`src/rtl/pk_extractor_pkg.sv`:
```
// Shared sizing helpers, default-configuration constants and FSM states for the public-key extractor.
package pk_extractor_pkg;

  function automatic int calc_wpr(input int cols, input int w);
    return (cols + w - 1) / w;
  endfunction

  function automatic int calc_opr(input int rows, input int cols, input int w);
    return (cols - rows + w - 1) / w;
  endfunction

  function automatic int calc_b(input int rows, input int w);
    return rows / w;
  endfunction

  function automatic int calc_off(input int rows, input int w);
    return rows % w;
  endfunction

  function automatic int calc_aw(input int rows, input int cols, input int w);
    int n;
    n = rows * calc_wpr(cols, w);
    return (n > 1) ? $clog2(n) : 1;
  endfunction

  // Bits needed to hold values 0..n inclusive.
  function automatic int cnt_w(input int n);
    return (n > 1) ? $clog2(n + 1) : 1;
  endfunction

  localparam int ROWS_DEF = 6;
  localparam int COLS_DEF = 20;
  localparam int W_DEF    = 8;
  localparam int WPR      = calc_wpr(COLS_DEF, W_DEF);
  localparam int OPR      = calc_opr(ROWS_DEF, COLS_DEF, W_DEF);
  localparam int B        = calc_b(ROWS_DEF, W_DEF);
  localparam int OFF      = calc_off(ROWS_DEF, W_DEF);
  localparam int AW       = calc_aw(ROWS_DEF, COLS_DEF, W_DEF);

  typedef enum logic [2:0] {
    IDLE,
    RD,
    WT,
    EMIT,
    FLUSH,
    FIN
  } pk_state_e;

endpackage

```
`src/rtl/pk_extractor_if.sv`:
```
// Valid/ready output stream carrying public-key words; out_last marks the final word of the key.
interface pk_extractor_if #(
  parameter int W = 8
);
  logic         out_valid;
  logic         out_ready;
  logic [W-1:0] out_data;
  logic         out_last;

  modport master (output out_valid, output out_data, output out_last, input out_ready);
  modport slave  (input out_valid, input out_data, input out_last, output out_ready);
endinterface

```
`src/rtl/pk_word_align.sv`:
```
// Funnel-shifts two adjacent row words into one parity word and zeroes bits beyond the last column.
// Purely combinational; no backpressure of its own.
module pk_word_align
  import pk_extractor_pkg::*;
#(
  parameter int ROWS = 6,
  parameter int COLS = 20,
  parameter int W    = 8,
  parameter int KW   = 2
) (
  input  logic [W-1:0]  lo_i,
  input  logic [W-1:0]  hi_i,
  input  logic [KW-1:0] k_i,
  output logic [W-1:0]  dat_o
);
  localparam int OFF_C = calc_off(ROWS, W);

  logic [2*W-1:0] shifted;
  logic           unused_upper;

  assign shifted      = {hi_i, lo_i} >> OFF_C;
  assign unused_upper = ^shifted[2*W-1:W];

  // Output bit j of word k is matrix column ROWS + k*W + j.
  always_comb begin
    dat_o = '0;
    for (int j = 0; j < W; j++) begin
      if (ROWS + int'(k_i) * W + j < COLS) dat_o[j] = shifted[j];
    end
  end
endmodule

```
`src/rtl/pk_extractor.sv`:
```
// Reads a systemized matrix row by row, checks its identity block and streams the parity columns as W-bit words.
// Two cycles per RAM read; a pending output word stalls all further reads until out_ready.
module pk_extractor
  import pk_extractor_pkg::*;
#(
  parameter int  ROWS = 6,
  parameter int  COLS = 20,
  parameter int  W    = 8,
  localparam int AW_C = calc_aw(ROWS, COLS, W)
) (
  input  logic            clk,
  input  logic            rst,
  input  logic            start,
  output logic            done,
  output logic            fail,
  output logic            mem_rd_en,
  output logic [AW_C-1:0] mem_rd_addr,
  input  logic [W-1:0]    mem_rd_data,
  pk_extractor_if.master  out_if
);
  localparam int WPR_C = calc_wpr(COLS, W);
  localparam int OPR_C = calc_opr(ROWS, COLS, W);
  localparam int B_C   = calc_b(ROWS, W);
  localparam int RW    = cnt_w(ROWS);
  localparam int WW    = cnt_w(WPR_C);
  localparam int KW    = cnt_w(OPR_C);

  pk_state_e     state_q, state_d;
  logic [RW-1:0] row_q, row_d;
  logic [WW-1:0] wrd_q, wrd_d;
  logic [KW-1:0] k_q, k_d;
  logic [W-1:0]  prev_q, prev_d;
  logic [W-1:0]  cur_q, cur_d;
  logic          fail_q, fail_d;
  logic          row_end;
  logic          id_err;
  logic [W-1:0]  lo, hi, aligned;

  always_ff @(posedge clk) begin
    if (rst) begin
      state_q <= IDLE;
      row_q   <= '0;
      wrd_q   <= '0;
      k_q     <= '0;
      prev_q  <= '0;
      cur_q   <= '0;
      fail_q  <= 1'b0;
    end else begin
      state_q <= state_d;
      row_q   <= row_d;
      wrd_q   <= wrd_d;
      k_q     <= k_d;
      prev_q  <= prev_d;
      cur_q   <= cur_d;
      fail_q  <= fail_d;
    end
  end

  // Identity columns of the current row must read as the unit vector e_row.
  always_comb begin
    id_err = 1'b0;
    for (int b = 0; b < W; b++) begin
      if (int'(wrd_q) * W + b < ROWS) begin
        if (mem_rd_data[b] != (int'(wrd_q) * W + b == int'(row_q))) id_err = 1'b1;
      end
    end
  end

  always_comb begin
    state_d = state_q;
    row_d   = row_q;
    wrd_d   = wrd_q;
    k_d     = k_q;
    prev_d  = prev_q;
    cur_d   = cur_q;
    fail_d  = fail_q;
    row_end = 1'b0;
    unique case (state_q)
      IDLE: begin
        if (start) begin
          state_d = RD;
          row_d   = '0;
          wrd_d   = '0;
          k_d     = '0;
          fail_d  = 1'b0;
        end
      end
      RD: state_d = WT;
      WT: begin
        prev_d = cur_q;
        cur_d  = mem_rd_data;
        if (id_err) fail_d = 1'b1;
        if (int'(wrd_q) >= B_C + 1) begin
          state_d = EMIT;
        end else if (int'(wrd_q) == WPR_C - 1) begin
          state_d = FLUSH;
        end else begin
          wrd_d   = wrd_q + WW'(1);
          state_d = RD;
        end
      end
      EMIT: begin
        if (out_if.out_ready) begin
          k_d = k_q + KW'(1);
          if (int'(wrd_q) == WPR_C - 1) begin
            if (int'(k_q) + 1 < OPR_C) state_d = FLUSH;
            else row_end = 1'b1;
          end else begin
            wrd_d   = wrd_q + WW'(1);
            state_d = RD;
          end
        end
      end
      FLUSH: begin
        // Past the last stored word both halves of the funnel read as zero.
        if (out_if.out_ready) begin
          k_d   = k_q + KW'(1);
          cur_d = '0;
          if (int'(k_q) + 1 >= OPR_C) row_end = 1'b1;
        end
      end
      FIN:     state_d = IDLE;
      default: state_d = IDLE;
    endcase
    if (row_end) begin
      wrd_d = '0;
      k_d   = '0;
      if (int'(row_q) == ROWS - 1) begin
        state_d = FIN;
      end else begin
        row_d   = row_q + RW'(1);
        state_d = RD;
      end
    end
  end

  assign lo = (state_q == FLUSH) ? cur_q : prev_q;
  assign hi = (state_q == FLUSH) ? '0 : cur_q;

  pk_word_align #(
    .ROWS (ROWS),
    .COLS (COLS),
    .W    (W),
    .KW   (KW)
  ) u_align (
    .lo_i  (lo),
    .hi_i  (hi),
    .k_i   (k_q),
    .dat_o (aligned)
  );

  assign mem_rd_en        = (state_q == RD);
  assign mem_rd_addr      = AW_C'(int'(row_q) * WPR_C + int'(wrd_q));
  assign done             = (state_q == FIN);
  assign fail             = fail_q;
  assign out_if.out_valid = (state_q == EMIT) || (state_q == FLUSH);
  assign out_if.out_data  = aligned;
  assign out_if.out_last  = out_if.out_valid && (int'(row_q) == ROWS - 1) &&
                            (int'(k_q) == OPR_C - 1);
endmodule

```
`src/flat_wrapper.sv`:
```
// flat-port wrapper written by rule: the top's interface ports become plain ports
module pk_extractor_flat import pk_extractor_pkg::*;
#(
  parameter int  ROWS = 6,
  parameter int  COLS = 20,
  parameter int  W    = 8,
  localparam int AW_C = calc_aw(ROWS, COLS, W)
)
  (clk, rst, start, done, fail, mem_rd_en, mem_rd_addr, mem_rd_data, out_if_out_valid, out_if_out_data, out_if_out_last, out_if_out_ready);
  pk_extractor_if #(.W(W)) out_if_i ();
  input  logic clk;
  input  logic rst;
  input  logic start;
  output logic done;
  output logic fail;
  output logic mem_rd_en;
  output logic [AW_C-1:0] mem_rd_addr;
  input  logic [W-1:0] mem_rd_data;
  output wire logic [$bits(out_if_i.out_valid)-1:0] out_if_out_valid;
  output wire logic [$bits(out_if_i.out_data)-1:0] out_if_out_data;
  output wire logic [$bits(out_if_i.out_last)-1:0] out_if_out_last;
  input wire logic [$bits(out_if_i.out_ready)-1:0] out_if_out_ready;
  assign out_if_out_valid = out_if_i.out_valid;
  assign out_if_out_data = out_if_i.out_data;
  assign out_if_out_last = out_if_i.out_last;
  assign out_if_i.out_ready = out_if_out_ready;
  pk_extractor #(.ROWS(ROWS), .COLS(COLS), .W(W)) u_core (.clk(clk), .rst(rst), .start(start), .done(done), .fail(fail), .mem_rd_en(mem_rd_en), .mem_rd_addr(mem_rd_addr), .mem_rd_data(mem_rd_data), .out_if(out_if_i));
endmodule
```
`config.mk`:
```
export PLATFORM = asap7
export DESIGN_NAME = pk_extractor_flat
export DESIGN_NICKNAME = d
export VERILOG_FILES = /design/src/rtl/pk_extractor_pkg.sv /design/src/rtl/pk_extractor_if.sv /design/src/rtl/pk_word_align.sv /design/src/rtl/pk_extractor.sv /design/src/flat_wrapper.sv
export SDC_FILE = /design/constraint.sdc
export NUM_CORES = 1
export LEC_CHECK = 0
export CAP_MARGIN = 5
export CORE_MARGIN = 1
export CORE_UTILIZATION = 45
export CORNER = TC
export CTS_CLUSTER_SIZE = 24
export DETAILED_ROUTE_END_ITERATION = 16
export DONT_BUFFER_PORTS = 1
export PLACE_DENSITY_LB_ADDON = 0.08
export SETUP_SLACK_MARGIN = 40.0
export SLEW_MARGIN = 20
export SYNTH_ARGS = -nofsm -noshare
export SYNTH_HDL_FRONTEND = slang
export SYNTH_SLANG_ARGS = --single-unit
```
`constraint.sdc`:
```
# times in ps, capacitances in fF
create_clock -name clk -period 320 [get_ports clk]
set_input_delay 64 -clock clk [delete_from_list [all_inputs] [get_ports clk]]
set_output_delay 64 -clock clk [all_outputs]
set_load 0.5 [all_outputs]
```
## Word level (Yosys, flattened, before mapping)

Cells that the tools add are included.
W data, S select, Z words.

- Output and inout port bits: 18
- Logic and storage cells: 153
- Bits of input ports: 12
- Bits in registers: 27

- Equality and inequality tests: 34
- Magnitude comparators: 19
- Multipliers: 1
- Add/sub/neg operators: 20
- Multiplexer cells: 57
- Reduce and logical (&&, ||, !) cells: 15

Operators with widths:

| operator | count |
|---|---|
| $eq A32 B4 Y1 | 7 |
| $lt A32 B6 Y1 const B | 7 |
| $lt A32 B4 Y1 const B | 6 |
| $add A32 B4 Y32 const B | 3 |
| $add A32 B3 Y32 const B | 2 |
| $mux W3 | 12 |
| $add A32 B2 Y32 const B | 1 |
| $ge A32 B3 Y1 const B | 1 |
| $lt A32 B3 Y1 const B | 1 |
| $mux W1 | 31 |
| $add A5 B3 Y6 const B | 4 |
| $mux W8 | 2 |
| $pmux W8 S2 | 1 |
| $pmux W3 S5 | 1 |
| $add A5 B2 Y6 const B | 2 |
| $mux W2 | 5 |
| $eq A3 B3 Y1 const B | 3 |
| $ne A1 B1 Y1 | 8 |
| $ne A2 B2 Y1 const B | 4 |
| $reduce_and A4 Y1 | 2 |
| $add A6 B3 Y7 const B | 1 |
| $lt A7 B5 Y1 const B | 1 |
| $add A3 B5 Y6 const A | 1 |
| $add A5 B1 Y6 const B | 1 |
| other kinds (27) | 39 |

## Logic depth before layout (Yosys ltp)

Gate-level depths: netlist of the first run.

- Depth in word-level cells: 20
- Mapped depth: 7
- Depth with buffers taken out: 5

## Cells and area by module

A second synthesis of the first run with hierarchy kept.

- Cells, all modules: 248
- Area total of the unflattened synthesis: 28.548 um^2

By module, submodules not included:

| module | seq. area each (um^2) | cells each | instances | area an instance (um^2) |
|---|---|---|---|---|
| pk_extractor | 7.873 | 238 | 1 | 27.702 |
| pk_word_align | 0.000 | 10 | 1 | 0.846 |

## Worst setup path after synthesis of the first run

OpenSTA, ideal clock, no wires.

- Kind: reg-to-output
- Start: register u_core.wrd_q[1]
- End: output mem_rd_addr[3]
- Cell stages (with the launch flop): 7
- Arrival time: 283.4 ps
- Setup slack: -27.4 ps
- Required time: 256.0 ps
- Path buffers: 1
- Cell sequence: DFFHQNx1 > BUFx4f > INVx1 > FAx1 > OR3x1 > FAx1 > XNOR2x2

- Word-level cells in the longest chain between the ends: 1

Ends and longest elaborated chain:

| what | line | source |
|---|---|---|
| from (decl) | pk_extractor.sv:30 | `logic [WW-1:0] wrd_q, wrd_d;` |
| from (signal assigned) | pk_extractor.sv:51 | `wrd_q <= wrd_d;` |
| $add A5 B3 Y5 | pk_extractor.sv:153 | `assign mem_rd_addr = AW_C'(int'(row_q) * WPR_C + int'(wrd_q));` |
| to (decl) | flat_wrapper.sv:17 | `output logic [AW_C-1:0] mem_rd_addr;` |

No other way between the ends.

## Final worst setup path of the first run

- Start: register u_core.row_q[1]
- End: output mem_rd_addr[3]

- Word-level cells in the longest chain between the ends: 2

Ends and longest elaborated chain:

| what | line | source |
|---|---|---|
| from (decl) | pk_extractor.sv:29 | `logic [RW-1:0] row_q, row_d;` |
| from (signal assigned) | pk_extractor.sv:50 | `row_q <= row_d;` |
| $mul A3 B2 Y5 | pk_extractor.sv:153 |  |
| $add A5 B3 Y5 | pk_extractor.sv:153 |  |

No other way between the ends.

==> results of run 1 <==
==> final cells by class <==
class / instances / area share, %
well taps: 52 / 5.520
repair buffers: 34 / 11.62
flip-flops and latches: 21 / 22.29
inverters: 25 / 4.406
multi-input cells: 138 / 54.62
clock buffers: 4 / 1.539
==> power by group <==
| group | internal (mW) | switching (mW) | leakage, nW |
|---|---|---|---|
| Clock | 0.0228 | 0.0247 | 0.512 |
| Sequential | 0.0851 | 0.00412 | 4.64 |
| Combinational | 0.0313 | 0.0296 | 23.9 |
| Total | 0.139 | 0.0584 | 29.0 |
==> sequential cells by signal (all words and copies together), names as in the netlist <==
name,flops
u_core.cur_q,8
u_core.k_q,2
u_core.row_q,3
u_core.fail,1
u_core.prev_q,2
u_core.wrd_q,2
u_core.state_q,3
==> final timing paths <==
kind                                                      from  cells after the start                      endpoint  slack [ps]
worst min-delay path                                       rst                      1  u_core.cur_q[2]$_SDFFE_PP0P_           3
worst max-delay path                u_core.row_q[1]$_SDFF_PP0_                      5                mem_rd_addr[3]         -54
worst min register to register    u_core.cur_q[4]$_SDFFE_PP0P_                      2  u_core.cur_q[4]$_SDFFE_PP0P_          67
worst max register to register  u_core.state_q[1]$_SDFFE_PP0P_                      6    u_core.row_q[2]$_SDFF_PP0_          42
==> metal layers <==
layer	GRT usage [%]	wire length (µm)	part of all wire, %	vias up
M1	-	-	-	743
M2	16.63	197	38	1022
M3	15.22	254	49	113
M4	2.615	52	10	15
M5	1.788	14	2.7	0
M6	0	0	0	0
M7	0	0	0	-
==> cell usage in the layout (no fill, tap or decap), types with 2 or more instances in the layout <==
master / count
AND2x2_ASAP7_75t_R: 11
AND3x1_ASAP7_75t_R: 7
AND4x1_ASAP7_75t_R: 6
AND4x2_ASAP7_75t_R: 2
AND5x1_ASAP7_75t_R: 4
AO21x1_ASAP7_75t_R: 7
AO21x2_ASAP7_75t_R: 2
AO32x1_ASAP7_75t_R: 2
AOI211x1_ASAP7_75t_R: 3
AOI21x1_ASAP7_75t_R: 2
BUFx2_ASAP7_75t_R: 4
BUFx3_ASAP7_75t_R: 29
BUFx6f_ASAP7_75t_R: 4
DFFHQNx1_ASAP7_75t_R: 21
FAx1_ASAP7_75t_R: 2
INVx1_ASAP7_75t_R: 20
INVx2_ASAP7_75t_R: 3
NAND2x1_ASAP7_75t_R: 11
NAND2x2_ASAP7_75t_R: 2
NAND3x1_ASAP7_75t_R: 3
NOR2x1_ASAP7_75t_R: 13
OA211x2_ASAP7_75t_R: 11
OA21x2_ASAP7_75t_R: 13
OA22x2_ASAP7_75t_R: 3
OAI21x1_ASAP7_75t_R: 3
OAI22x1_ASAP7_75t_R: 5
OR2x2_ASAP7_75t_R: 4
OR3x1_ASAP7_75t_R: 8
OR4x1_ASAP7_75t_R: 4
OR5x1_ASAP7_75t_R: 3
XNOR2x2_ASAP7_75t_R: 3
==> through the flow <==
stage	utilization [%]	worst slack [ps]
after floorplan	-	-9.186
after global placement	49.56	9.322
after detailed placement	49.56	2.875
after CTS	53.26	-52.90
after global routing	54.90	-68.27
final	54.90	-54.41
==> what timing repair did <==
action / in CTS / in global routing
setup buffers: 12 / 7
hold buffers: 0 / 1
gates resized for setup: 7 / 4
pin swaps: 8 / 7
endpoints found under the hold margin: 0 / 1
endpoints found under the setup margin: 15 / 13
==> critical path: cells and delay by family, from the launching register on <==
family                   cells  cell delay (ps)
XOR/XNOR                     1               41
adder cells (fa/ha/maj)      2               96
buffers and inverters        1               16
flip-flops                   1               65
AND/OR/NAND/NOR              1               44
==> logic make-up after synthesis <==
kind of cell / Yosys count
AO/OA/AOI/OAI: 52
XOR/XNOR: 4
adder cells (fa/ha/maj): 2
buffers and inverters: 40
flip-flops: 21
AND/OR/NAND/NOR: 80
==> qor.json, run 1 <==
{
  "yosys": {
    "synthXorXnorAreaFrac_pct": 2.750,
    "yosys_most_used_dff": "DFFHQNx1_ASAP7_75t_R",
    "synth_simple_gate_area_share_pct": 32.69,
    "syn_inst": 199,
    "synth.top_cells.by_count": "24 x INVx1_ASAP7_75t_R, 21 x DFFHQNx1_ASAP7_75t_R, 13 x NAND2x1_ASAP7_75t_R, 13 x NOR2x1_ASAP7_75t_R, 13 x OA21x2_ASAP7_75t_R",
    "combinational_family_with_the_most_area_after_synthesis": "simple AND/OR/NAND/NOR gates",
    "ys.warnings.count": 1,
    "syn_area_per_cell_um2": 0.1172,
    "synth_largest_type_area_fraction_pct": 26.25,
    "post_synth_num_cell_types": 33,
    "synth_compound_area_share_pct": 26.00,
    "synth_fa_ha_area_share_pct": 1.750,
    "asyncSetResetFlopFracSynth_pct": 0,
    "synth-seq-cells": 21,
    "synth-seq-area-share_pct": 26.25,
    "synth.most_common_cell": "INVx1_ASAP7_75t_R",
    "synthDominantAreaCellType": "DFFHQNx1_ASAP7_75t_R",
    "syn_area_um2": 23.33,
    "post_synthesis_net_count": 213,
    "synth_top_cells_by_area": "DFFHQNx1_ASAP7_75t_R 26%, OA21x2_ASAP7_75t_R 5.7%, OA211x2_ASAP7_75t_R 5.5%"
  },
  "floorplan": {
    "num_io_pins": 30,
    "die_w_um": 9.200,
    "chipHeight_um": 9.200,
    "start_util_pct": 46.62,
    "rows": 26,
    "floorplan.core_area_um2": 50.04,
    "die_footprint_um2": 84.64
  },
  "setup_path": {
    "timing.critical_path.to_type": "output pin",
    "timing.critical_path.cells": "INVx2, FAx1, OR3x1, FAx1, XNOR2x2",
    "critical_path_class": "flip-flop to output pin",
    "critPathMaxFanout": 3,
    "critPathMostFrequentCell": "FAx1_ASAP7_75t_R",
    "required_time_of_the_critical_path_ps": 256,
    "crit_path_max_incr_delay_ps": 69,
    "cp-start-kind": "flip-flop",
    "critPathSlowestCell": "FAx1_ASAP7_75t_R",
    "crit_arrival_ps": 310
  },
  "layout": {
    "seqCellArea_um2": 6.124,
    "antenna_cells_inserted": 0,
    "syn2layout_area_growth_pct": 17.75,
    "final_net_count": 237,
    "final-instance-count-excl-fill": 274,
    "multi_input_area_um2": 15.00,
    "drive_above_1_share_pct": 43.69,
    "layout.filler_cells": 298,
    "final_cell_area_um2": 27.47
  },
  "timing": {
    "final.setup_skew_ps": 4.349,
    "final_max_slew_violation_count": 0,
    "slew_headroom_pct": 67.43,
    "holdWs_ps": 3.277,
    "finalCritPeriodShare_pct": 117.0,
    "setup_repair_after_global_routing_missed_its_margin": "yes",
    "final-setup-viol-count": 4,
    "finalHoldViolations": 0,
    "final_period_minus_worst_setup_slack_ps": 374.4,
    "max_slew.worst_pin.slew_ps": 104.2,
    "layout_setup_ws_ps": -54.41,
    "achievable-frequency_mhz": 2671,
    "finalSetupTns_ps": -158.4
  },
  "clocking": {
    "tritoncts_clock_tree": "done",
    "cts.root.buffer_cell": "BUFx2_ASAP7_75t_R",
    "clock_tree.htree_level_count": 1,
    "worst_skew_pair.late_latency_ps": 48,
    "cts_inserted_buffers": 3,
    "cts.sink_count": 21,
    "cts_buffer_depth": 2,
    "clk_pin_slew_ps": 39
  },
  "outcome": {
    "status": "finished, violations left",
    "failed_checks": "setup timing"
  },
  "placement": {
    "routabilityCongestion": 0.5197,
    "dpl.cell_count": 250,
    "port-buffer-count": 0,
    "detailed_place.area_um2": 24.80,
    "dp_hpwl_um": 390.8
  },
  "drt": {
    "route.vias.total": 1893,
    "detail_route.drc_violations": 0,
    "drt_first_iter_violations": 18,
    "drt-vias-per-instance": 6.909,
    "detailedRoute.firstPassIterationCount": 2,
    "wire_per_inst_um": 1.891,
    "finalWirelength_um": 518,
    "antenna_violating_nets_post_route": 0
  },
  "grt": {
    "grt_overflow": 0,
    "number_of_global_route_vias_before_repair": 1757,
    "grt_pass1_wl_um": 827,
    "largest_net_degree_at_the_start_of_global_routing": 17,
    "grt_usage_pct": 7.503
  },
  "power_and_ir_drop": {
    "static-leakage-power_nw": 29.02,
    "power-per-cell-area_nw_per_um2": 7194,
    "irDropWorstVdd_mv": 1.730,
    "design_power_total_mw": 0.1976
  },
  "min_path": {
    "hold_path.class": "input port to flip-flop"
  },
  "run": {
    "maxCapViolCount": 0
  }
}
Note: power is estimated with default switching activity, not from simulation.
==> run 2: changes to the inputs <==
SYNTH_HIERARCHICAL = 1   (was default)
SYNTH_MINIMUM_KEEP_SIZE = 0   (was default)
==> qor.json, run 2 <==
{
  "layout": {
    "final_net_count": {"value": 238, "change": "was 237"},
    "reg_top3": {"value": "u_core/cur_q (8), u_core/row_q (3), u_core/state_q (3)", "change": "was u_core.cur_q (8), u_core.row_q (3), u_core.state_q (3)"},
    "final_cell_mix": {"value": "21 x NOR2x1_ASAP7_75t_R, 20 x INVx1_ASAP7_75t_R, 20 x DFFHQNx1_ASAP7_75t_R, 17 x AND2x2_ASAP7_75t_R, 17 x BUFx3_ASAP7_75t_R", "change": "was 29 x BUFx3_ASAP7_75t_R, 21 x DFFHQNx1_ASAP7_75t_R, 20 x INVx1_ASAP7_75t_R, 13 x OA21x2_ASAP7_75t_R, 13 x NOR2x1_ASAP7_75t_R"},
    "regMostFlops": {"value": "u_core/cur_q", "change": "was u_core.cur_q"},
    "layout_commonest_cell": {"value": "NOR2x1_ASAP7_75t_R", "change": "was BUFx3_ASAP7_75t_R"},
    "drive_above_1_share": {"value": 43.05, "unit": "%", "change": "was 43.69%"},
    "syn2layout_area_growth": {"value": 14.01, "unit": "%", "change": "was 17.75%"},
    "antenna_cells_inserted": {"value": 0, "change": "unchanged"},
    "final-instance-count-excl-fill": {"value": 275, "change": "was 274"},
    "number_of_flip_flops_under_the_largest_register_name": {"value": 8, "change": "unchanged"}
  },
  "timing": {
    "achievable-frequency": {"value": 2729, "unit": "MHz", "change": "was 2671 MHz"},
    "final.setup_skew": {"value": 4.201, "unit": "ps", "change": "was 4.349 ps"},
    "final_period_minus_worst_setup_slack": {"value": 366.4, "unit": "ps", "change": "was 374.4 ps"},
    "final_max_slew_violation_count": {"value": 0, "change": "unchanged"},
    "final-setup-viol-count": {"value": 3, "change": "was 4"},
    "slew_headroom": {"value": 79.33, "unit": "%", "change": "was 67.43%"},
    "holdWs": {"value": 5.922, "unit": "ps", "change": "was 3.277 ps"},
    "finalCritPeriodShare": {"value": 114.5, "unit": "%", "change": "was 117.0%"},
    "setup_repair_after_global_routing_missed_its_margin": {"value": "yes", "change": "unchanged"},
    "finalHoldViolations": {"value": 0, "change": "unchanged"},
    "max_slew.worst_pin.slew": {"value": 66.15, "unit": "ps", "change": "was 104.2 ps"},
    "layout_setup_ws": {"value": -46.42, "unit": "ps", "change": "was -54.41 ps"}
  },
  "clocking": {
    "clk_pin_slew": {"value": 40, "unit": "ps", "change": "was 39 ps"},
    "cts.sink_count": {"value": 21, "change": "unchanged"},
    "tritoncts_clock_tree": {"value": "done", "change": "unchanged"},
    "cts_inserted_buffers": {"value": 3, "change": "unchanged"},
    "worst_skew_pair.late_latency": {"value": 48, "unit": "ps", "change": "about the same"},
    "cts.root.buffer_cell": {"value": "BUFx2_ASAP7_75t_R", "change": "unchanged"},
    "clock_tree.htree_level_count": {"value": 1, "change": "unchanged"},
    "cts_buffer_depth": {"value": 2, "change": "unchanged"}
  },
  "outcome": {
    "status": {"value": "finished, violations left", "change": "unchanged"},
    "failed_checks": {"value": "setup timing", "change": "unchanged"}
  },
  "floorplan": {
    "die_footprint": {"value": 86.66, "unit": "µm²", "change": "was 84.64 µm²"},
    "rows": {"value": 26, "change": "unchanged"},
    "num_io_pins": {"value": 30, "change": "unchanged"},
    "start_util": {"value": 47.33, "unit": "%", "change": "was 46.62%"},
    "chipHeight": {"value": 9.309, "unit": "µm", "change": "was 9.200 µm"},
    "die_w": {"value": 9.309, "unit": "µm", "change": "was 9.200 µm"},
    "floorplan.core_area": {"value": 50.80, "unit": "µm²", "change": "was 50.04 µm²"}
  },
  "drt": {
    "detail_route.drc_violations": {"value": 0, "change": "unchanged"},
    "finalWirelength": {"value": 513, "unit": "µm", "change": "was 518 µm"},
    "m3_length": {"value": 257, "unit": "µm", "change": "was 254 µm"},
    "wire_per_inst": {"value": 1.865, "unit": "µm", "change": "was 1.891 µm"},
    "detailedRoute.firstPassIterationCount": {"value": 3, "change": "was 2"},
    "m4RoutedLength": {"value": 32, "unit": "µm", "change": "was 52 µm"},
    "routedLengthm2": {"value": 207, "unit": "µm", "change": "was 197 µm"},
    "antenna_violating_nets_post_route": {"value": 0, "change": "unchanged"},
    "drt-vias-per-instance": {"value": 6.618, "change": "was 6.909"},
    "route.vias.total": {"value": 1820, "change": "was 1,893"},
    "drt_first_iter_violations": {"value": 26, "change": "was 18"}
  },
  "placement": {
    "port-buffer-count": {"value": 0, "change": "unchanged"},
    "dpl.cell_count": {"value": 256, "change": "was 250"},
    "routabilityCongestion": {"value": 0.5035, "change": "was 0.5197"},
    "dp_hpwl": {"value": 392.7, "unit": "µm", "change": "was 390.8 µm"}
  },
  "min_path": {
    "worstHoldStart": {"value": "rst", "change": "unchanged"},
    "hold_path.class": {"value": "input port to flip-flop", "change": "unchanged"},
    "holdPathEnd": {"value": "u_core/cur_q[4]$_SDFFE_PP0P_", "change": "was u_core.cur_q[2]$_SDFFE_PP0P_"},
    "hold-path-cell-count": {"value": 1, "change": "unchanged"}
  },
  "yosys": {
    "ys.warnings.count": {"value": 34, "change": "was 1"},
    "syn_area": {"value": 24.04, "unit": "µm²", "change": "was 23.33 µm²"},
    "syn_inst": {"value": 211, "change": "was 199"},
    "syn_area_per_cell": {"value": 0.1139, "unit": "µm²", "change": "was 0.1172 µm²"},
    "post_synthesis_net_count": {"value": 225, "change": "was 213"}
  },
  "setup_path": {
    "timing.critical_path.cells": {"value": "INVx3, FAx1, OR3x1, FAx1, XNOR2x2", "change": "was INVx2, FAx1, OR3x1, FAx1, XNOR2x2"},
    "crit_arrival": {"value": 302, "unit": "ps", "change": "was 310 ps"},
    "worst-r2r-cell-count": {"value": 6, "change": "unchanged"},
    "critical_path.reg2reg.endpoint": {"value": "u_core/row_q[2]$_SDFF_PP0_", "change": "was u_core.row_q[2]$_SDFF_PP0_"},
    "critPathMaxFanout": {"value": 2, "change": "was 3"},
    "required_time_of_the_critical_path": {"value": 256, "unit": "ps", "change": "about the same"},
    "cp-start-kind": {"value": "flip-flop", "change": "unchanged"},
    "critPathMostFrequentCell": {"value": "FAx1_ASAP7_75t_R", "change": "unchanged"},
    "r2r_slack": {"value": 43, "unit": "ps", "change": "was 42 ps"},
    "critPathSlowestCell": {"value": "DFFHQNx1_ASAP7_75t_R", "change": "was FAx1_ASAP7_75t_R"},
    "timing.critical_path.to_type": {"value": "output pin", "change": "unchanged"},
    "critical_path_class": {"value": "flip-flop to output pin", "change": "unchanged"},
    "crit-reg2reg-launch": {"value": "u_core/state_q[0]$_SDFFE_PP0P_", "change": "was u_core.state_q[1]$_SDFFE_PP0P_"},
    "crit_path_max_incr_delay": {"value": 68, "unit": "ps", "change": "was 69 ps"},
    "crit_buf_inv": {"value": 1, "change": "unchanged"},
    "worst_path_dominant_cell_family": {"value": "adder cells", "change": "unchanged"}
  },
  "grt": {
    "largest_net_degree_at_the_start_of_global_routing": {"value": 12, "change": "was 17"},
    "grt_usage": {"value": 7.102, "unit": "%", "change": "was 7.503%"},
    "grt_overflow": {"value": 0, "change": "unchanged"},
    "grt_pass1_wl": {"value": 800, "unit": "µm", "change": "was 827 µm"},
    "number_of_global_route_vias_before_repair": {"value": 1781, "change": "was 1,757"}
  },
  "power_and_ir_drop": {
    "design_power_total": {"value": 0.2368, "unit": "mW", "change": "was 0.1976 mW"},
    "sequential_fraction_of_design_power": {"value": 39.7, "unit": "%", "change": "was 45.2%"},
    "cellInternalPower": {"value": 0.1551, "unit": "mW", "change": "was 0.1392 mW"},
    "power-per-cell-area": {"value": 8639, "unit": "nW/µm²", "change": "was 7194 nW/µm²"},
    "irDropWorstVdd": {"value": 1.549, "unit": "mV", "change": "was 1.730 mV"},
    "power.switching_fraction": {"value": 34.47, "unit": "%", "change": "was 29.54%"},
    "combinational_fraction_of_design_power": {"value": 44.2, "unit": "%", "change": "was 30.8%"},
    "clock_power_share": {"value": 16.1, "unit": "%", "change": "was 24.0%"},
    "static-leakage-power": {"value": 28.94, "unit": "nW", "change": "was 29.02 nW"},
    "switching_power": {"value": 0.08163, "unit": "mW", "change": "was 0.05837 mW"}
  },
  "run": {
    "maxCapViolCount": {"value": 0, "change": "unchanged"}
  }
}
## run 2: cell types whose count changed in the layout (fill, tap and decap cells not counted), moves of 3 or more
cell | previous run | this run
OAI22x1_ASAP7_75t_R | 5 | 0
OR4x1_ASAP7_75t_R | 4 | 1
AND3x1_ASAP7_75t_R | 7 | 14
BUFx3_ASAP7_75t_R | 29 | 17
AOI21x1_ASAP7_75t_R | 2 | 6
AND2x2_ASAP7_75t_R | 11 | 17
OA22x2_ASAP7_75t_R | 3 | 7
NOR2x1_ASAP7_75t_R | 13 | 21
OR2x2_ASAP7_75t_R | 4 | 1
OR5x1_ASAP7_75t_R | 3 | 0
AND5x1_ASAP7_75t_R | 4 | 1
## run 2: what timing repair did
| item | in CTS | in global routing |
|---|---|---|
| hold buffers | 0 | 1 |
| resized for setup | 14 | 3 |
| endpoints found under the hold margin | 0 | 1 |
| pin swaps | 9 | 3 |
| setup buffers | 11 | 3 |
| endpoints found under the setup margin | 14 | 16 |
## run 2: layer usage
layer	up-vias	share of wire, %	GRT usage [%]
M7	-	0	0
M6	0	0	0
M5	0	2.9	1.713
M4	15	6.2	1.875
M3	92	50	15.24
M2	982	40	15.30
M1	731	-	-
## run 2: cell type report
cell class	count	area [µm²]
inverter	26	1.298
tap	52	1.516
sequential	21	6.138
timing repair buffer	24	2.552
multi-input combinational	148	15.62
clock buffer	4	0.2916
fill	303	23.39
## run 2: power groups by stage
stage / logic, mW / registers [mW] / clock network [mW]
finish: 0.105 / 0.0940 / 0.0381
global route: 0.109 / 0.0944 / 0.0407
CTS: 0.100 / 0.0939 / 0.0389
detailed placement: 0.0823 / 0.0988 / 0
global placement: 0.0815 / 0.0987 / 0
floorplan: 0.0828 / 0.0960 / 0
## run 2: how the worst max path moves through the flow
stage                                 start             end  slack, ps  cells after the start
3_5_place_dp     u_core/row_q[1]$_SDFF_PP0_  mem_rd_addr[3]         -5                      5
6_report       u_core/wrd_q[1]$_SDFFE_PP0P_  mem_rd_addr[3]        -46                      5
3_3_place_gp     u_core/row_q[1]$_SDFF_PP0_  mem_rd_addr[3]          6                      5
5_1_grt          u_core/row_q[1]$_SDFF_PP0_  mem_rd_addr[3]        -58                      5
2_1_floorplan    u_core/row_q[1]$_SDFF_PP0_  mem_rd_addr[3]          3                      6
4_1_cts          u_core/row_q[1]$_SDFF_PP0_  mem_rd_addr[3]        -48                      5
## run 2: stage by stage
stage          instance area, µm²  TNS [ps]  setup slack, ps  util (%)
6_report                    27.41    -82.75           -46.42     53.96
5_1_grt                     27.41    -117.4           -58.22     53.96
4_1_cts                     26.87    -80.83           -48.22     52.90
3_5_place_dp                24.99    -4.658           -4.658     49.20
3_3_place_gp                24.99         0            6.036     49.20
2_1_floorplan               24.20         0            2.729         -
==> run 3: changes to the inputs <==
CORE_MARGIN = 1.2   (was 1)
SKIP_LAST_GASP = 1   (was default)
==> qor.json, run 3 (same netlist as run 2, synthesis figures left out) <==
{
  "setup_path": {
    "r2r_slack": {"value": 50, "unit": "ps", "change": "was 43 ps"},
    "critPathMaxFanout": {"value": 2, "change": "unchanged"},
    "critPathSlowestCell": {"value": "DFFHQNx1_ASAP7_75t_R", "change": "unchanged"},
    "crit_path_max_incr_delay": {"value": 72, "unit": "ps", "change": "was 68 ps"},
    "crit-reg2reg-launch": {"value": "u_core/state_q[0]$_SDFFE_PP0P_", "change": "unchanged"},
    "critical_path_class": {"value": "flip-flop to output pin", "change": "unchanged"},
    "critical_path.reg2reg.endpoint": {"value": "u_core/fail$_SDFFE_PP0P_", "change": "was u_core/row_q[2]$_SDFF_PP0_"},
    "worst_path_dominant_cell_family": {"value": "adder cells", "change": "unchanged"},
    "cp-start-kind": {"value": "flip-flop", "change": "unchanged"},
    "timing.critical_path.cells": {"value": "INVx5, FAx1, OR3x1, FAx1, XNOR2x2", "change": "was INVx3, FAx1, OR3x1, FAx1, XNOR2x2"},
    "critical_path_depth": {"value": 5, "change": "unchanged"},
    "crit_arrival": {"value": 301, "unit": "ps", "change": "was 302 ps"},
    "timing.critical_path.to_type": {"value": "output pin", "change": "unchanged"},
    "crit_buf_inv": {"value": 1, "change": "unchanged"},
    "required_time_of_the_critical_path": {"value": 256, "unit": "ps", "change": "about the same"},
    "endpoint": {"value": "mem_rd_addr[3]", "change": "unchanged"},
    "worst-r2r-cell-count": {"value": 5, "change": "was 6"},
    "crit_start": {"value": "u_core/row_q[1]$_SDFF_PP0_", "change": "was u_core/wrd_q[1]$_SDFFE_PP0P_"},
    "critPathMostFrequentCell": {"value": "FAx1_ASAP7_75t_R", "change": "unchanged"}
  },
  "grt": {
    "largest_net_degree_at_the_start_of_global_routing": {"value": 13, "change": "was 12"},
    "number_of_global_route_vias_before_repair": {"value": 1630, "change": "was 1,781"},
    "busiest_layer": {"value": "M2", "change": "unchanged"},
    "grt_overflow": {"value": 0, "change": "unchanged"},
    "grt_pass1_wl": {"value": 790, "unit": "µm", "change": "was 800 µm"},
    "global_route.usage.m3": {"value": 12.62, "unit": "%", "change": "was 15.24%"},
    "grt_usage": {"value": 6.306, "unit": "%", "change": "was 7.102%"},
    "gr_m2_demand_resource": {"value": 14.18, "unit": "%", "change": "was 15.30%"},
    "globalRoutem4Util": {"value": 1.928, "unit": "%", "change": "was 1.875%"}
  },
  "floorplan": {
    "num_io_pins": {"value": 30, "change": "unchanged"},
    "die_footprint": {"value": 94.26, "unit": "µm²", "change": "was 86.66 µm²"},
    "floorplan.core_area": {"value": 50.80, "unit": "µm²", "change": "unchanged"},
    "die_w": {"value": 9.709, "unit": "µm", "change": "was 9.309 µm"},
    "rows": {"value": 26, "change": "unchanged"},
    "chipHeight": {"value": 9.709, "unit": "µm", "change": "was 9.309 µm"},
    "start_util": {"value": 47.33, "unit": "%", "change": "unchanged"}
  },
  "power_and_ir_drop": {
    "power-per-cell-area": {"value": 8800, "unit": "nW/µm²", "change": "was 8639 nW/µm²"},
    "switching_power": {"value": 0.07623, "unit": "mW", "change": "was 0.08163 mW"},
    "irDropWorstVdd": {"value": 2.227, "unit": "mV", "change": "was 1.549 mV"},
    "sequential_fraction_of_design_power": {"value": 41.6, "unit": "%", "change": "was 39.7%"},
    "combinational_fraction_of_design_power": {"value": 37.2, "unit": "%", "change": "was 44.2%"},
    "static-leakage-power": {"value": 25.44, "unit": "nW", "change": "was 28.94 nW"},
    "power.switching_fraction": {"value": 33.57, "unit": "%", "change": "was 34.47%"},
    "clock_power_share": {"value": 21.1, "unit": "%", "change": "was 16.1%"},
    "cellInternalPower": {"value": 0.1508, "unit": "mW", "change": "was 0.1551 mW"}
  },
  "layout": {
    "reg_top3": {"value": "u_core/cur_q (8), u_core/row_q (3), u_core/state_q (3)", "change": "unchanged"},
    "final_net_count": {"value": 227, "change": "was 238"},
    "multi_input_area": {"value": 15.35, "unit": "µm²", "change": "was 15.62 µm²"},
    "final_cell_mix": {"value": "21 x INVx1_ASAP7_75t_R, 21 x NOR2x1_ASAP7_75t_R, 21 x DFFHQNx1_ASAP7_75t_R, 19 x AND2x2_ASAP7_75t_R", "change": "was 21 x NOR2x1_ASAP7_75t_R, 20 x INVx1_ASAP7_75t_R, 20 x DFFHQNx1_ASAP7_75t_R, 17 x AND2x2_ASAP7_75t_R, 17 x BUFx3_ASAP7_75t_R"},
    "layout.filler_cells": {"value": 270, "change": "was 303"},
    "antenna_cells_inserted": {"value": 0, "change": "unchanged"},
    "seqCellArea": {"value": 6.124, "unit": "µm²", "change": "was 6.138 µm²"},
    "regMostFlops": {"value": "u_core/cur_q", "change": "unchanged"},
    "syn2layout_area_growth": {"value": 7.340, "unit": "%", "change": "was 14.01%"},
    "drive_above_1_share": {"value": 38.68, "unit": "%", "change": "was 43.05%"},
    "number_of_flip_flops_under_the_largest_register_name": {"value": 8, "change": "unchanged"}
  },
  "min_path": {
    "hold_path.class": {"value": "input port to flip-flop", "change": "unchanged"}
  },
  "placement": {
    "preCtsSetupSlack": {"value": -3.117, "unit": "ps", "change": "was -4.658 ps"},
    "port-buffer-count": {"value": 0, "change": "unchanged"},
    "dp_hpwl": {"value": 393.2, "unit": "µm", "change": "was 392.7 µm"},
    "routabilityCongestion": {"value": 0.5195, "change": "was 0.5035"}
  },
  "clocking": {
    "clk_pin_slew": {"value": 39, "unit": "ps", "change": "was 40 ps"},
    "cts_inserted_buffers": {"value": 3, "change": "unchanged"},
    "cts.sink_count": {"value": 21, "change": "unchanged"},
    "clock_tree.htree_level_count": {"value": 1, "change": "unchanged"},
    "cts_buffer_depth": {"value": 2, "change": "unchanged"},
    "worst_skew_pair.late_latency": {"value": 48, "unit": "ps", "change": "about the same"},
    "cts.root.buffer_cell": {"value": "BUFx2_ASAP7_75t_R", "change": "unchanged"},
    "tritoncts_clock_tree": {"value": "done", "change": "unchanged"}
  },
  "drt": {
    "route.vias.total": {"value": 1769, "change": "was 1,820"},
    "finalWirelength": {"value": 490, "unit": "µm", "change": "was 513 µm"},
    "detail_route.drc_violations": {"value": 0, "change": "unchanged"},
    "antenna_violating_nets_post_route": {"value": 0, "change": "unchanged"},
    "drt_first_iter_violations": {"value": 30, "change": "was 26"},
    "wire_per_inst": {"value": 1.856, "unit": "µm", "change": "was 1.865 µm"},
    "drt-vias-per-instance": {"value": 6.701, "change": "was 6.618"},
    "m3_length": {"value": 237, "unit": "µm", "change": "was 257 µm"},
    "m4RoutedLength": {"value": 36, "unit": "µm", "change": "was 32 µm"},
    "routedLengthm2": {"value": 197, "unit": "µm", "change": "was 207 µm"},
    "detailedRoute.firstPassIterationCount": {"value": 4, "change": "was 3"}
  },
  "timing": {
    "final_period_minus_worst_setup_slack": {"value": 365.1, "unit": "ps", "change": "was 366.4 ps"},
    "final-setup-viol-count": {"value": 6, "change": "was 3"},
    "setup_repair_after_global_routing_missed_its_margin": {"value": "yes", "change": "unchanged"},
    "layout_setup_ws": {"value": -45.10, "unit": "ps", "change": "was -46.42 ps"},
    "finalSetupTns": {"value": -108.0, "unit": "ps", "change": "was -82.75 ps"},
    "final_max_slew_violation_count": {"value": 0, "change": "unchanged"},
    "max_slew.worst_pin.slew": {"value": 68.41, "unit": "ps", "change": "was 66.15 ps"},
    "final.setup_skew": {"value": 4.340, "unit": "ps", "change": "was 4.201 ps"},
    "slew_headroom": {"value": 78.62, "unit": "%", "change": "was 79.33%"},
    "finalCritPeriodShare": {"value": 114.1, "unit": "%", "change": "was 114.5%"},
    "achievable-frequency": {"value": 2739, "unit": "MHz", "change": "was 2729 MHz"},
    "finalHoldViolations": {"value": 0, "change": "unchanged"}
  },
  "outcome": {
    "status": {"value": "finished, violations left", "change": "unchanged"},
    "failed_checks": {"value": "setup timing", "change": "unchanged"}
  },
  "run": {
    "maxCapViolCount": {"value": 0, "change": "unchanged"}
  }
}
## run 3: cell count changes in the layout (fill, tap and decap cells not counted), sizes merged
cell,change
BUF,-11
## run 3: timing repair
action	4_1_cts	5_1_grt
hold buffers	0	1
setup buffers	2	1
resized for setup	1	0
setup endpoints to repair	14	16
endpoints found under the hold margin	0	1
pin swaps	3	0
## run 3: worst min path at each step
| stage | startpoint | to | slack (ps) | cells after the start |
|---|---|---|---|---|
| 2_1_floorplan | u_core/cur_q[0]$_SDFFE_PP0P_ | u_core/cur_q[0]$_SDFFE_PP0P_ | 65 | 2 |
| 3_3_place_gp | rst | u_core/row_q[0]$_SDFF_PP0_ | 62 | 1 |
| 3_5_place_dp | rst | u_core/row_q[0]$_SDFF_PP0_ | 62 | 1 |
| 4_1_cts | rst | u_core/row_q[0]$_SDFF_PP0_ | 0.9 | 1 |
| 5_1_grt | rst | u_core/cur_q[2]$_SDFFE_PP0P_ | 0.5 | 1 |
| 6_report | rst | u_core/cur_q[0]$_SDFFE_PP0P_ | 4 | 1 |
## run 3: final cells by class
cell class,count,share of cell area (%)
Inverter,26,4.915
Timing Repair Buffer,13,4.350
Multi-Input combinational cell,148,59.49
Clock buffer,4,1.638
Sequential cell,21,23.73
Tap cell,52,5.876
## run 3: stage by stage
step                cells  power, mW  instance area [µm²]  hold WS, ps  utilization, %
CTS                   262     0.2283                25.65       0.8740           50.49
global placement      256     0.1803                24.99        61.71           49.20
finish                264     0.2271                25.81        3.674           50.80
global route          264     0.2347                25.81       0.4586           50.80
floorplan             211     0.1787                24.20        64.68               -
detailed placement    256     0.1812                24.99        61.52           49.20
## run 3: metal layers
layer,share of wire (%),vias to the layer above
M4,7.3,17
M2,40,928
M7,0,-
M1,-,709
M3,48,115
M6,0,0
M5,3.7,0
## run 3: power groups by stage
stage	Combinational [mW]	Sequential [mW]	Clock, mW
floorplan	0.0828	0.0960	0
global placement	0.0819	0.0984	0
detailed placement	0.0827	0.0985	0
CTS	0.0846	0.0946	0.0491
global route	0.0889	0.0950	0.0508
finish	0.0846	0.0945	0.0480
